[src/rtl/pipe_stage_skid.sv]
// Generic valid/ready pipeline stage register with optional two-entry skid buffer,
// synchronous flush and saturating stall/bubble counters.
module pipe_stage_skid #(
    parameter int WIDTH         = 256,
    parameter bit SKID          = 1'b1,
    parameter bit ZERO_ON_FLUSH = 1'b1,
    parameter int CNT_BITS      = 32
) (
    input  logic                clk,
    input  logic                rst,
    input  logic                flush,
    input  logic                in_valid,
    output logic                in_ready,
    input  logic [WIDTH-1:0]    in_data,
    output logic                out_valid,
    input  logic                out_ready,
    output logic [WIDTH-1:0]    out_data,
    output logic [1:0]          occupancy,
    output logic [CNT_BITS-1:0] stall_cnt,
    output logic [CNT_BITS-1:0] bubble_cnt
);

    typedef enum logic [1:0] {EMPTY = 2'd0, ONE = 2'd1, TWO = 2'd2} state_t;

    state_t           state, state_nxt;
    logic [WIDTH-1:0] main_q, skid_q, main_nxt, skid_nxt;
    logic             accept, consume;

    // With SKID=1 in_ready is a pure function of registered state, breaking the
    // out_ready->in_ready path; SKID=0 never reaches TWO.
    assign in_ready  = SKID ? (state != TWO) : (!out_valid || out_ready);
    assign out_valid = (state != EMPTY);
    assign out_data  = main_q;
    assign occupancy = state;
    assign accept    = in_valid && in_ready;
    assign consume   = out_valid && out_ready;

    always_ff @(posedge clk) begin
        if (rst) state <= EMPTY;
        else     state <= state_nxt;
    end

    always_ff @(posedge clk) begin
        if (rst && ZERO_ON_FLUSH) begin
            main_q <= '0;
            skid_q <= '0;
        end else begin
            main_q <= main_nxt;
            skid_q <= skid_nxt;
        end
    end

    always_comb begin
        state_nxt = state;
        main_nxt  = main_q;
        skid_nxt  = skid_q;
        unique case (state)
            EMPTY: if (accept) begin
                state_nxt = ONE;
                main_nxt  = in_data;
            end
            ONE: begin
                if (accept && consume) begin
                    main_nxt = in_data;
                end else if (accept) begin
                    state_nxt = TWO;
                    skid_nxt  = in_data;
                end else if (consume) begin
                    state_nxt = EMPTY;
                end
            end
            TWO: if (consume) begin
                state_nxt = ONE;
                main_nxt  = skid_q;
            end
            default: state_nxt = EMPTY;
        endcase
        // Flush overrides the handshake; anything accepted this cycle is lost.
        if (flush) begin
            state_nxt = EMPTY;
            if (ZERO_ON_FLUSH) begin
                main_nxt = '0;
                skid_nxt = '0;
            end
        end
    end

    always_ff @(posedge clk) begin
        if (rst) begin
            stall_cnt  <= '0;
            bubble_cnt <= '0;
        end else begin
            if (out_valid && !out_ready && stall_cnt != '1)
                stall_cnt <= stall_cnt + CNT_BITS'(1);
            if (!out_valid && out_ready && bubble_cnt != '1)
                bubble_cnt <= bubble_cnt + CNT_BITS'(1);
        end
    end

endmodule
[config.mk]
export PLATFORM = asap7
export DESIGN_NAME = pipe_stage_skid
export DESIGN_NICKNAME = d
export VERILOG_FILES = /design/src/rtl/pipe_stage_skid.sv
export SDC_FILE = /design/constraint.sdc
export NUM_CORES = 1
export LEC_CHECK = 0
export BUFFER_PORTS_ARGS = -buffer_cell BUFx2_ASAP7_75t_R
export CAP_MARGIN = 20
export CORE_ASPECT_RATIO = 0.9
export CORE_MARGIN = 0.5
export CORE_UTILIZATION = 56
export CORNER = TC
export DETAILED_ROUTE_END_ITERATION = 6
export PLACE_DENSITY = 0.89
export SLEW_MARGIN = 10
export SYNTH_ARGS = -nofsm -noshare
export SYNTH_HDL_FRONTEND = slang
export SYNTH_SLANG_ARGS = --single-unit
[constraint.sdc]
# times in ps, capacitances in fF
create_clock -name clk -period 420 [get_ports clk]
set_clock_uncertainty 15 [all_clocks]
set_input_delay 126 -clock clk [delete_from_list [all_inputs] [get_ports clk]]
set_output_delay 126 -clock clk [all_outputs]
set_load 0.5 [all_outputs]
==> impl_results.md, run 1 <==
- Critical path capture point: in_ready
- Synth Instances: ~3000
- CTS tree: done
- HP Class: in -> reg
- Clk pin slew, worst setup/hold paths: 18 ps
- Via Count: around 28000
- Top-area cell type share of the netlist area: 43.9%
- # IOs: approximately 590
- First-pass iteration count of the detailed router: 4
- Most frequent cell after synthesis: DFFHQNx1
- Share of post-route cells with drive strength above 1: 45.4%
- Yosys top cell by area: DFFHQNx1
- Dpl cell area: between 400 and 500 µm²
- Vias in the first global route: approximately 25000
- Final HPWL DP: between 5000 and 6000 µm
- Largest net degree at the start of global routing: slightly above 90
- R2R Path Start: stall_cnt[18]
- Row cnt: about 90
- Die H: between 20 and 30 µm
- Min Tclk post-route: ~400 ps
- Worst Setup SP: occupancy[0]
- Ys flop type: DFFHQNx1
- Routed len/inst: 2.26 µm
- Clock Sinks: between 500 and 600
- Core outline area: roughly 680 µm²
- Highest clock rate: 2470 MHz
- R2R cell count: 6
- Simple-Gate Fraction of Synth Area: between 20% and 30%
- Xor/xnor share of the synthesized area: less than 1%
- Crit path DAT: roughly 260 ps
- Initial Util: 56.7%
- Setup violations, final: 0
- Remaining DRCs: 0
- Total grt overflow: 0
- Cts bufs inserted: 30
- Static leakage: about 430 nW
- Vias per cell: between 7 and 8
- Compound-Gate Fraction of Synth Area: approximately a quarter
- Slew Viols, Final: 0
- Worst Path Required: around 280 ps
- Outcome: finished clean
- Root buffer cell: BUFx8
- DRT M2 WL: ~3000 µm
- Relative slew slack: about half
- Reg2Reg Setup Slack: approximately 55 ps
- Synth top cells by count: DFFHQNx1 (578), OA211x2 (527), NAND2x1 (523)
- Largest family of logic cells by synthesized area: compound AO/OA/AOI/OAI gates
- Clk buf depth: 3
- Seq cells post-synth: between 500 and 600
- Antenna Nets Post-Route: 0
- GR Util All Layers: between 10% and 20%
- Cell Area, Synth: roughly 380 µm²
- Setup Crit Path Kind: reg -> out
- Fin Setup TNS: 0 ps
- Port Buffer Count: approximately 600
- Die ar.: 739 µm²
- WL M4: 1110 µm
- Sequential fraction of the synthesis area: between 40% and 50%
- Area contributors post-synth: DFFHQNx1 (44%), OA211x2 (16%), NAND2x1 (12%), OA21x2 (6.8%), NOR2x1 (6.4%)
- VDD IR max: 4.08 mV
- RSZ-0062 raised after global routing: no
- Final net count: 3683
- Design Area, Final: around 440 µm²
- Max-Cap Viols: 0
- WL M3: 3770 µm
- Async SR Flop Fraction: 0%
- Layout Area Growth over Synthesis: 14.1%
- Hold buffers post-CTS: 0
- Worst-skew pair later-pin latency: approximately 100 ps
- Routed WL: between 8000 and 9000 µm
- Worst flop-to-flop path endpoint: stall_cnt[2]
- 1st-iter DRT viols: 860
- Hold Crit Depth: 2
- Diodes inserted: 0
- Placer Congestion: roughly 0.60
- Hold Vio Cnt, Final: 0
- Yosys warnings: 1
- Slew @ Worst Pin: 164 ps
- Power per standard cell area: 7340 nW/µm²
- First-pass GRT wire length: ~13000 µm
- Worst Path Max Fanout: 11
- Max H-tree Level: 1
- Fillcell total: around 3300
- Worst Setup Start Kind: register
- CP endpoint kind: primary output
- Adder-Cell Fraction of Synth Area: 0%
- Fin crit share: around 96%
- Net Count, Synth: approximately 3200
- Yosys cell types: 33
- Mean Syn Cell Area: around 0.13 µm²
- Die Span X: about 29 µm
[how the worst min path moves through the flow]
stage                        start             end  slack, ps
floorplan           bubble_cnt[31]  bubble_cnt[31]         38
global placement     bubble_cnt[5]   bubble_cnt[5]         42
detailed placement  bubble_cnt[31]  bubble_cnt[31]         41
CTS                            rst  bubble_cnt[31]         25
global route                   rst  bubble_cnt[31]         24
finish                         rst  bubble_cnt[31]         29
[state kept, by name, indices dropped and copies added (netlist names)]
name / flops
bubble_cnt: 32
skid_q: 256
out_data: 256
stall_cnt: 32
occupancy: 2
[power breakdown]
part           switching, W  leakage, nW  internal (W)  total, W
logic              0.000159          285      0.000166  0.000325
clock network      0.000571         19.8      0.000619   0.00119
registers         0.0000275          127       0.00167   0.00170
total              0.000758          432       0.00246   0.00322
[layer usage]
metal | global-route usage, % | up-vias
M5 | 3.91 | 4
M4 | 4.37 | 428
M7 | 0 | -
M6 | 0 | 0
M1 | - | 10800
M2 | 31.4 | 14700
M3 | 24.4 | 2023
[layout make-up]
cell class	count	area (µm²)	share of cell area (%)
flip-flops and latches	578	169	38.5
clock inverters	7	0.714	0.163
clock buffers	48	12.3	2.81
inverters	328	14.4	3.28
multi-input cells	1812	183	41.7
well taps	228	6.65	1.52
repair buffers	672	52.6	12.0
[per-stage QoR]
step | power (W) | setup WS, ps | util [%] | hold slack (ps) | std cells
floorplan | 0.00198 | 35.7 | - | 38.3 | 2963
finish | 0.00322 | 15.7 | 64.7 | 29.0 | 3673
detailed placement | 0.00208 | 17.1 | 62.8 | 40.7 | 3617
CTS | 0.00322 | 0.0223 | 64.7 | 24.6 | 3673
global placement | 0.00208 | 17.3 | 62.8 | 41.8 | 3617
global route | 0.00328 | 4.04 | 64.7 | 24.4 | 3673
[cells in the final DEF, fill, tap and decap left out, types with 5 or more instances in the layout]
cell type	count
AND2x2	16
AND3x1	31
AND4x1	5
AND5x1	5
AO21x1	30
AO31x2	8
AOI21x1	7
BUFx10	7
BUFx16f	28
BUFx2	588
BUFx3	51
BUFx4f	7
BUFx6f	34
DFFHQNx1	576
INVx1	327
NAND2x1	523
NOR2x1	281
NOR3x1	8
OA211x2	527
OA21x2	257
OAI21x1	13
OR2x2	13
OR3x1	25
OR4x1	30
OR5x1	9
XNOR2x2	7
[critical path, cell delays in order (launching register included)]
cell and delay, ps:
DFFHQNx2 86, AND2x2 43, INVx1 12, BUFx2 20
[cells by family (layout without fill, tap and decap cells)]
family / count (synthesis) / in the layout
simple gates: 953 / 953
compound gates: 851 / 851
flops: 578 / 578
buf+inv: 573 / 1055
xor+xnor: 8 / 8
[what timing repair did]
item,CTS,global route
resized for setup,1,1
setup endpoints to repair,1,1
setup buffers,1,0
hold endpoints to repair,0,0
Power figures use the tool's default switching activity.
==> run 2: changes to the inputs <==
ABC_AREA = 1   (was default)
CELL_PAD_IN_SITES_DETAIL_PLACEMENT = 1   (was default)
CELL_PAD_IN_SITES_GLOBAL_PLACEMENT = 1   (was default)
CORE_MARGIN = default   (was 0.5)
CORE_UTILIZATION = 44   (was 56)
==> run 2 against run 1 <==
Register-to-register slack worse by 13 ps. Die area up 48%. Combinational power up 28%. Critical path depth unchanged. Largest power group unchanged. Sequential share of layout area down 3.5 points. Synthesized area up 11%. Design area up 10%. Global-route usage down 1.6 points. Count of clock-buffer cells in the layout down 1. Non-clock buffer count up 13. Synthesized cell count up 17%.
==> impl_results.md, run 2 <==
- Outcome: finished clean
- Fillcell total: 6616
- Clk pin slew, worst setup/hold paths: roughly 20 ps
- Final net count: between 4000 and 5000
- Post-Layout Cell Count: roughly 4300
- Fin Setup TNS: 0 ps
- Placer Congestion: ~0.58
- Leading cell type in the layout, fill and taps excluded: BUFx2
- Clk buf depth: 3
- Core outline area: about 950 µm²
- DRT M2 WL: around 3800 µm
- Port Buffer Count: about 600
- Routed WL: 10600 µm
- Share of post-route cells with drive strength above 1: around 34%
- WL M3: roughly 5000 µm
- GR Util All Layers: a little under an eighth
- Seq pwr share: about half
- Total grt overflow: 0
- Final HPWL DP: 7900 µm
- Cts bufs inserted: 34
- Worst-path cell chain: NOR2x2, INVx8, BUFx2
- Register area: approximately 170 µm²
- Die H: 31.5 µm
- Via Count: approximately 30000
- Critical path's largest stage delay: roughly 77 ps
- Clock power share: approximately 37%
- CTS tree: done
- Power per standard cell area: 7020 nW/µm²
- Slew @ Worst Pin: roughly 170 ps
- Setup Crit Path Kind: reg -> out
- Dpl cell area: about 470 µm²
- Sequential fraction of the synthesis area: ~40%
- Ys flop type: DFFHQNx1
- RSZ-0062 raised after global routing: no
- Multi-input logic area: between 200 and 250 µm²
- Slew Viols, Final: 0
- Slowest CP cell: DFFHQNx1
- Top-area cell type share of the netlist area: between 30 and 40%
- Max H-tree Level: 2
- Max-Cap Viols: 0
- Die Span X: ~35 µm
- Synth Instances: about 3500
- Buffer and inverter count on the worst path: 2
- WL M4: about 1200 µm
- 1st-iter DRT viols: between 400 and 500
- Most frequent cell after synthesis: DFFHQNx1
- Net Count, Synth: 3740
- Row cnt: between 100 and 150
- Yosys top cell by area: DFFHQNx1
- Static leakage: 445 nW
- Hold Vio Cnt, Final: 0
- Design Area, Final: 482 µm²
- Most frequent cells in the layout: BUFx2 (588), DFFHQNx1 (578), AO21x1 (533), NOR2x1 (398), NAND2x1 (362)
- Final core occ: between 50% and 60%
- Critical path's top delay family: flip-flops
- Routed len/inst: between 2 and 2.5 µm
- CP endpoint kind: primary output
- Fin crit share: ~94%
- Relative slew slack: a little under half
- Setup violations, final: 0
- First-pass iteration count of the detailed router: 4
- Cell Area, Synth: 424 µm²
- Pint: around 0.0025 W
- Vias per cell: between 7 and 8
- Min Tclk post-route: 397 ps
- Remaining DRCs: 0
- Die ar.: roughly 1100 µm²
- Synth top cells by count: DFFHQNx1 (578), AO21x1 (533), NOR2x1 (399)
- Worst Setup Start Kind: register
- Antenna Nets Post-Route: 0
- Yosys cell types: 26
- Clock Sinks: a little under 600
- Vias in the first global route: just under 30000
- Root buffer cell: BUFx8
- Layout Area Growth over Synthesis: 13.6%
- First-pass GRT wire length: 16000 µm
- Initial Util: between 40 and 50%
- Highest clock rate: 2520 MHz
- Worst Path Required: 279 ps
- Seq cells post-synth: about 580
- Logic gate share of total power: between 10 and 15%
- Pre-CTS setup slack: roughly 33 ps
- Hold buffers post-CTS: 0
- Yosys warnings: 1
- Diodes inserted: 0
- Crit path DAT: 256 ps
- Async SR Flop Fraction: 0%
- # IOs: between 500 and 600
- VDD IR max: 4.44 mV
- Area contributors post-synth: DFFHQNx1 (40%), AO21x1 (11%), AOI21x1 (8.9%), NOR2x1 (8.2%), NAND2x1 (7.5%)
- Placed cells: approximately 4200
- Net Switching: between 0.0008 and 0.0009 W
- Worst Path Max Fanout: 11
- Mean Syn Cell Area: about 0.12 µm²
- Largest net degree at the start of global routing: 74
- HP Class: reg -> reg
- Final WS setup: about 23 ps
- Worst-skew pair later-pin latency: just under 100 ps
- Sw Ratio: roughly a quarter
## run 2: changes by cell type in the layout (fill, tap and decap cells not counted), sizes merged, moves of 21 or more
| cell | change |
|---|---|
| OA211 | -526 |
| AO21 | +502 |
| AOI21 | +317 |
| AND2 | +268 |
| NAND2 | -152 |
| NOR2 | +131 |
| OAI21 | +43 |
| OR4 | -32 |
| INV | +29 |
| OR3 | -22 |
| AND3 | -21 |
## run 2: stage by stage
step	power, W	hold WS [ps]
2_1_floorplan	0.00205	36.4
3_3_place_gp	0.00218	37.6
3_5_place_dp	0.00219	38.0
4_1_cts	0.00340	38.0
5_1_grt	0.00346	38.6
6_report	0.00338	37.2
## run 2: power by group through the flow
stage                     Clock (W)  Sequential, W  Combinational (W)
after floorplan                   0        0.00177           0.000282
after global placement            0        0.00177           0.000413
after detailed placement          0        0.00177           0.000418
after CTS                   0.00126        0.00172           0.000419
after global routing        0.00131        0.00171           0.000438
final                       0.00125        0.00171           0.000416
## run 2: path summary, 6_finish.rpt
path	startpoint	to	slack [ps]	cells after the start
worst max-delay path	occupancy[1]	in_ready	23	3
worst min-delay path	out_data[190]	out_data[190]	37	1
worst max register to register	bubble_cnt[0]	bubble_cnt[22]	42	8
worst min register to register	out_data[190]	out_data[190]	37	1
## run 2: per-layer routing
layer / share of wire, % / global-route usage (%) / up-vias
M3: 47 / 22.8 / 1560
M4: 11 / 3.74 / 424
M5: 5.7 / 3.86 / 8
M2: 36 / 25.1 / 16300
M7: 0 / 0 / -
M6: 0 / 0 / 0
M1: - / - / 12000
## run 2: layout make-up
cell class	instances	share of cell area, %
Multi-Input combinational cell	2302	45.7
Clock buffer	47	2.55
Timing Repair inverter	2	0.0363
Tap cell	271	1.64
Sequential cell	578	35.0
Timing Repair Buffer	685	11.3
Inverter	351	3.25
Clock inverter	14	0.454
## run 2: timing repair
item / 4_1_cts / 5_1_grt
resized for setup: 1 / 0
setup buffers: 1 / 1
setup endpoints to repair: 1 / 1
cloned: 2 / 0
## run 2: cell families (layout without fill, tap and decap cells)
kind of cell / Yosys count / in the layout / share of synthesized area, %
AOI/OAI and AO/OA: 1181 / 1181 / 27.9
and+or+nand+nor: 1116 / 1116 / 23.8
buffers and inverters: 599 / 1099 / 8.33
DFF: 578 / 578 / 39.7
xor gates and xnor gates: 5 / 5 / 0.189
==> run 3: changes to the inputs <==
CORE_ASPECT_RATIO = 1.5   (was 0.9)
GPL_TIMING_DRIVEN = 0   (was default)
PLACE_DENSITY = 0.84   (was 0.89)
==> run 3 against run 2 <==
Clock power shrank 4%. Critical path depth up 1. Routed wire length increased by 6.5%. First-iteration DRC count shrank 14%. Power shrank 1.5%. Flip-flop and latch count did not move. Worst hold slack worse by 1.8 ps. Non-clock buffer count is 147 higher. Cell count grew 5.2%. Worst setup slack gained 3.3 ps. Count of clock-buffer cells in the layout down 1. Critical endpoint unchanged. Largest cell class unchanged.
==> impl_results.md, run 3 (same netlist as run 2, synthesis figures left out) <==
- CTS tree: done
- RSZ-0062 raised after global routing: no
- Clk buf depth: 3
- Share of post-route cells with drive strength above 1: 35.9%
- Initial Util: 44.4%
- Placed cells: roughly 4400
- Die Span X: between 20 and 30 µm
- Antenna Nets Post-Route: 0
- Vias in the first global route: 30100
- Worst Setup Start Kind: register
- Layout Area Growth over Synthesis: 15.7%
- Via Count: 30700
- Core outline area: 955 µm²
- Highest clock rate: approximately 2500 MHz
- Diodes inserted: 0
- Clk pin slew, worst setup/hold paths: between 20 and 25 ps
- Remaining DRCs: 0
- VDD IR max: about 3.6 mV
- Port Buffer Count: 583
- Setup violations, final: 0
- Total grt overflow: 0
- CP endpoint kind: primary output
- Relative slew slack: between 70% and 80%
- 1st-iter DRT viols: between 300 and 400
- Final net count: around 4400
- Worst Path Max Fanout: 11
- Largest net degree at the start of global routing: 26
- Most frequent cells in the layout: BUFx2 (768), DFFHQNx1 (578), AO21x1 (533), NOR2x1 (399), NAND2x1 (362)
- Worst-skew pair later-pin latency: around 110 ps
- Leading cell type in the layout, fill and taps excluded: BUFx2
- Worst Path Required: between 200 and 300 ps
- # IOs: 585
- Overall Power: roughly 0.0033 W
- Setup Crit Path Kind: reg -> out
- First-pass GRT wire length: roughly 17000 µm
- Final HPWL DP: about 9000 µm
- Multi-input logic area: approximately 220 µm²
- Routed len/inst: 2.52 µm
- Outcome: finished clean
- Power per standard cell area: between 6000 and 7000 nW/µm²
- Clock Sinks: approximately 580
- Hold Vio Cnt, Final: 0
- Fin crit share: 93.7%
- Root buffer cell: BUFx8
- Slew @ Worst Pin: around 90 ps
- Die H: roughly 40 µm
- First-pass iteration count of the detailed router: 4
- Register area: ~170 µm²
- Max-Cap Viols: 0
- Die ar.: 1090 µm²
- Vias per cell: 6.88
- Post-Layout Cell Count: around 4500
- Routed WL: approximately 11000 µm
- Crit path DAT: approximately 250 ps
- GR Util All Layers: between 10% and 20%
- Fillcell total: just under 7000
- Max H-tree Level: 1
- Slew Viols, Final: 0
- HP Class: in -> reg
- Cts bufs inserted: 30
- Min Tclk post-route: 394 ps
- Static leakage: around 450 nW
- Row cnt: 140
- Placer Congestion: around 0.57
## run 3: cell types whose count changed in the layout (fill, tap and decap cells not counted), moves of 3 or more
cell,before,now
BUFx3,62,52
BUFx2,588,768
BUFx6f,34,8
INVx5,3,0
BUFx24,4,1
BUFx4f,4,11
## run 3: power by group
part           switching, W  internal, W  total, W
registers         0.0000321      0.00168   0.00171
logic              0.000219     0.000203  0.000422
clock network      0.000592     0.000609   0.00120
total              0.000843      0.00249   0.00333
## run 3: final timing paths
path / from / endpoint / slack [ps] / cells after the start
setup / recovery: occupancy[0] / in_ready / 26 / 4
hold / removal: in_data[207] / skid_q[207] / 35 / 3
setup reg to reg: occupancy[0] / out_data[44] / 49 / 9
hold reg to reg: out_data[11] / out_data[11] / 37 / 1
## run 3: metrics by stage
| stage | setup TNS [ps] | setup WS (ps) | hold slack (ps) | utilization [%] | area (µm²) |
|---|---|---|---|---|---|
| 2_1_floorplan | 0 | 78.7 | 36.4 | - | 424 |
| 3_3_place_gp | -19.2 | -2.42 | 37.5 | 49.9 | 477 |
| 3_5_place_dp | -146 | -4.68 | 37.9 | 49.9 | 477 |
| 4_1_cts | 0 | 3.75 | 27.4 | 51.4 | 491 |
| 5_1_grt | 0 | 11.4 | 32.3 | 51.3 | 490 |
| 6_report | 0 | 26.4 | 35.4 | 51.3 | 490 |
## run 3: metal layers
metal / part of all wire [%] / up-vias / wire, µm / GRT usage (%)
M5: 2.9 / 0 / 330 / 2.29
M6: 0 / 0 / 0 / 0
M4: 13 / 280 / 1450 / 4.77
M3: 49 / 1519 / 5540 / 25.7
M1: - / 12300 / - / -
M7: 0 / - / 0 / 0
M2: 35 / 16600 / 3940 / 25.8
## run 3: final cells by class
cell class / instances / share of cell area (%)
Inverter: 351 / 3.16
Multi-Input combinational cell: 2302 / 44.9
Clock inverter: 9 / 0.315
Sequential cell: 578 / 34.4
Buffer: 246 / 4.01
Timing Repair Buffer: 586 / 8.72
Clock buffer: 46 / 2.44
Tap cell: 351 / 2.09
## run 3: critical path: stages, from the launching register on
cell and delay, ps:
DFFHQNx1 60, INVx2 17, NOR2x1 20, INVx4 20, BUFx2 26
## run 3: repair_timing
item | in CTS | in global routing
endpoints found under the setup margin | 1 | 1
gates resized for setup | 3 | 0
setup buffers | 3 | 0
hold buffers | 0 | 0
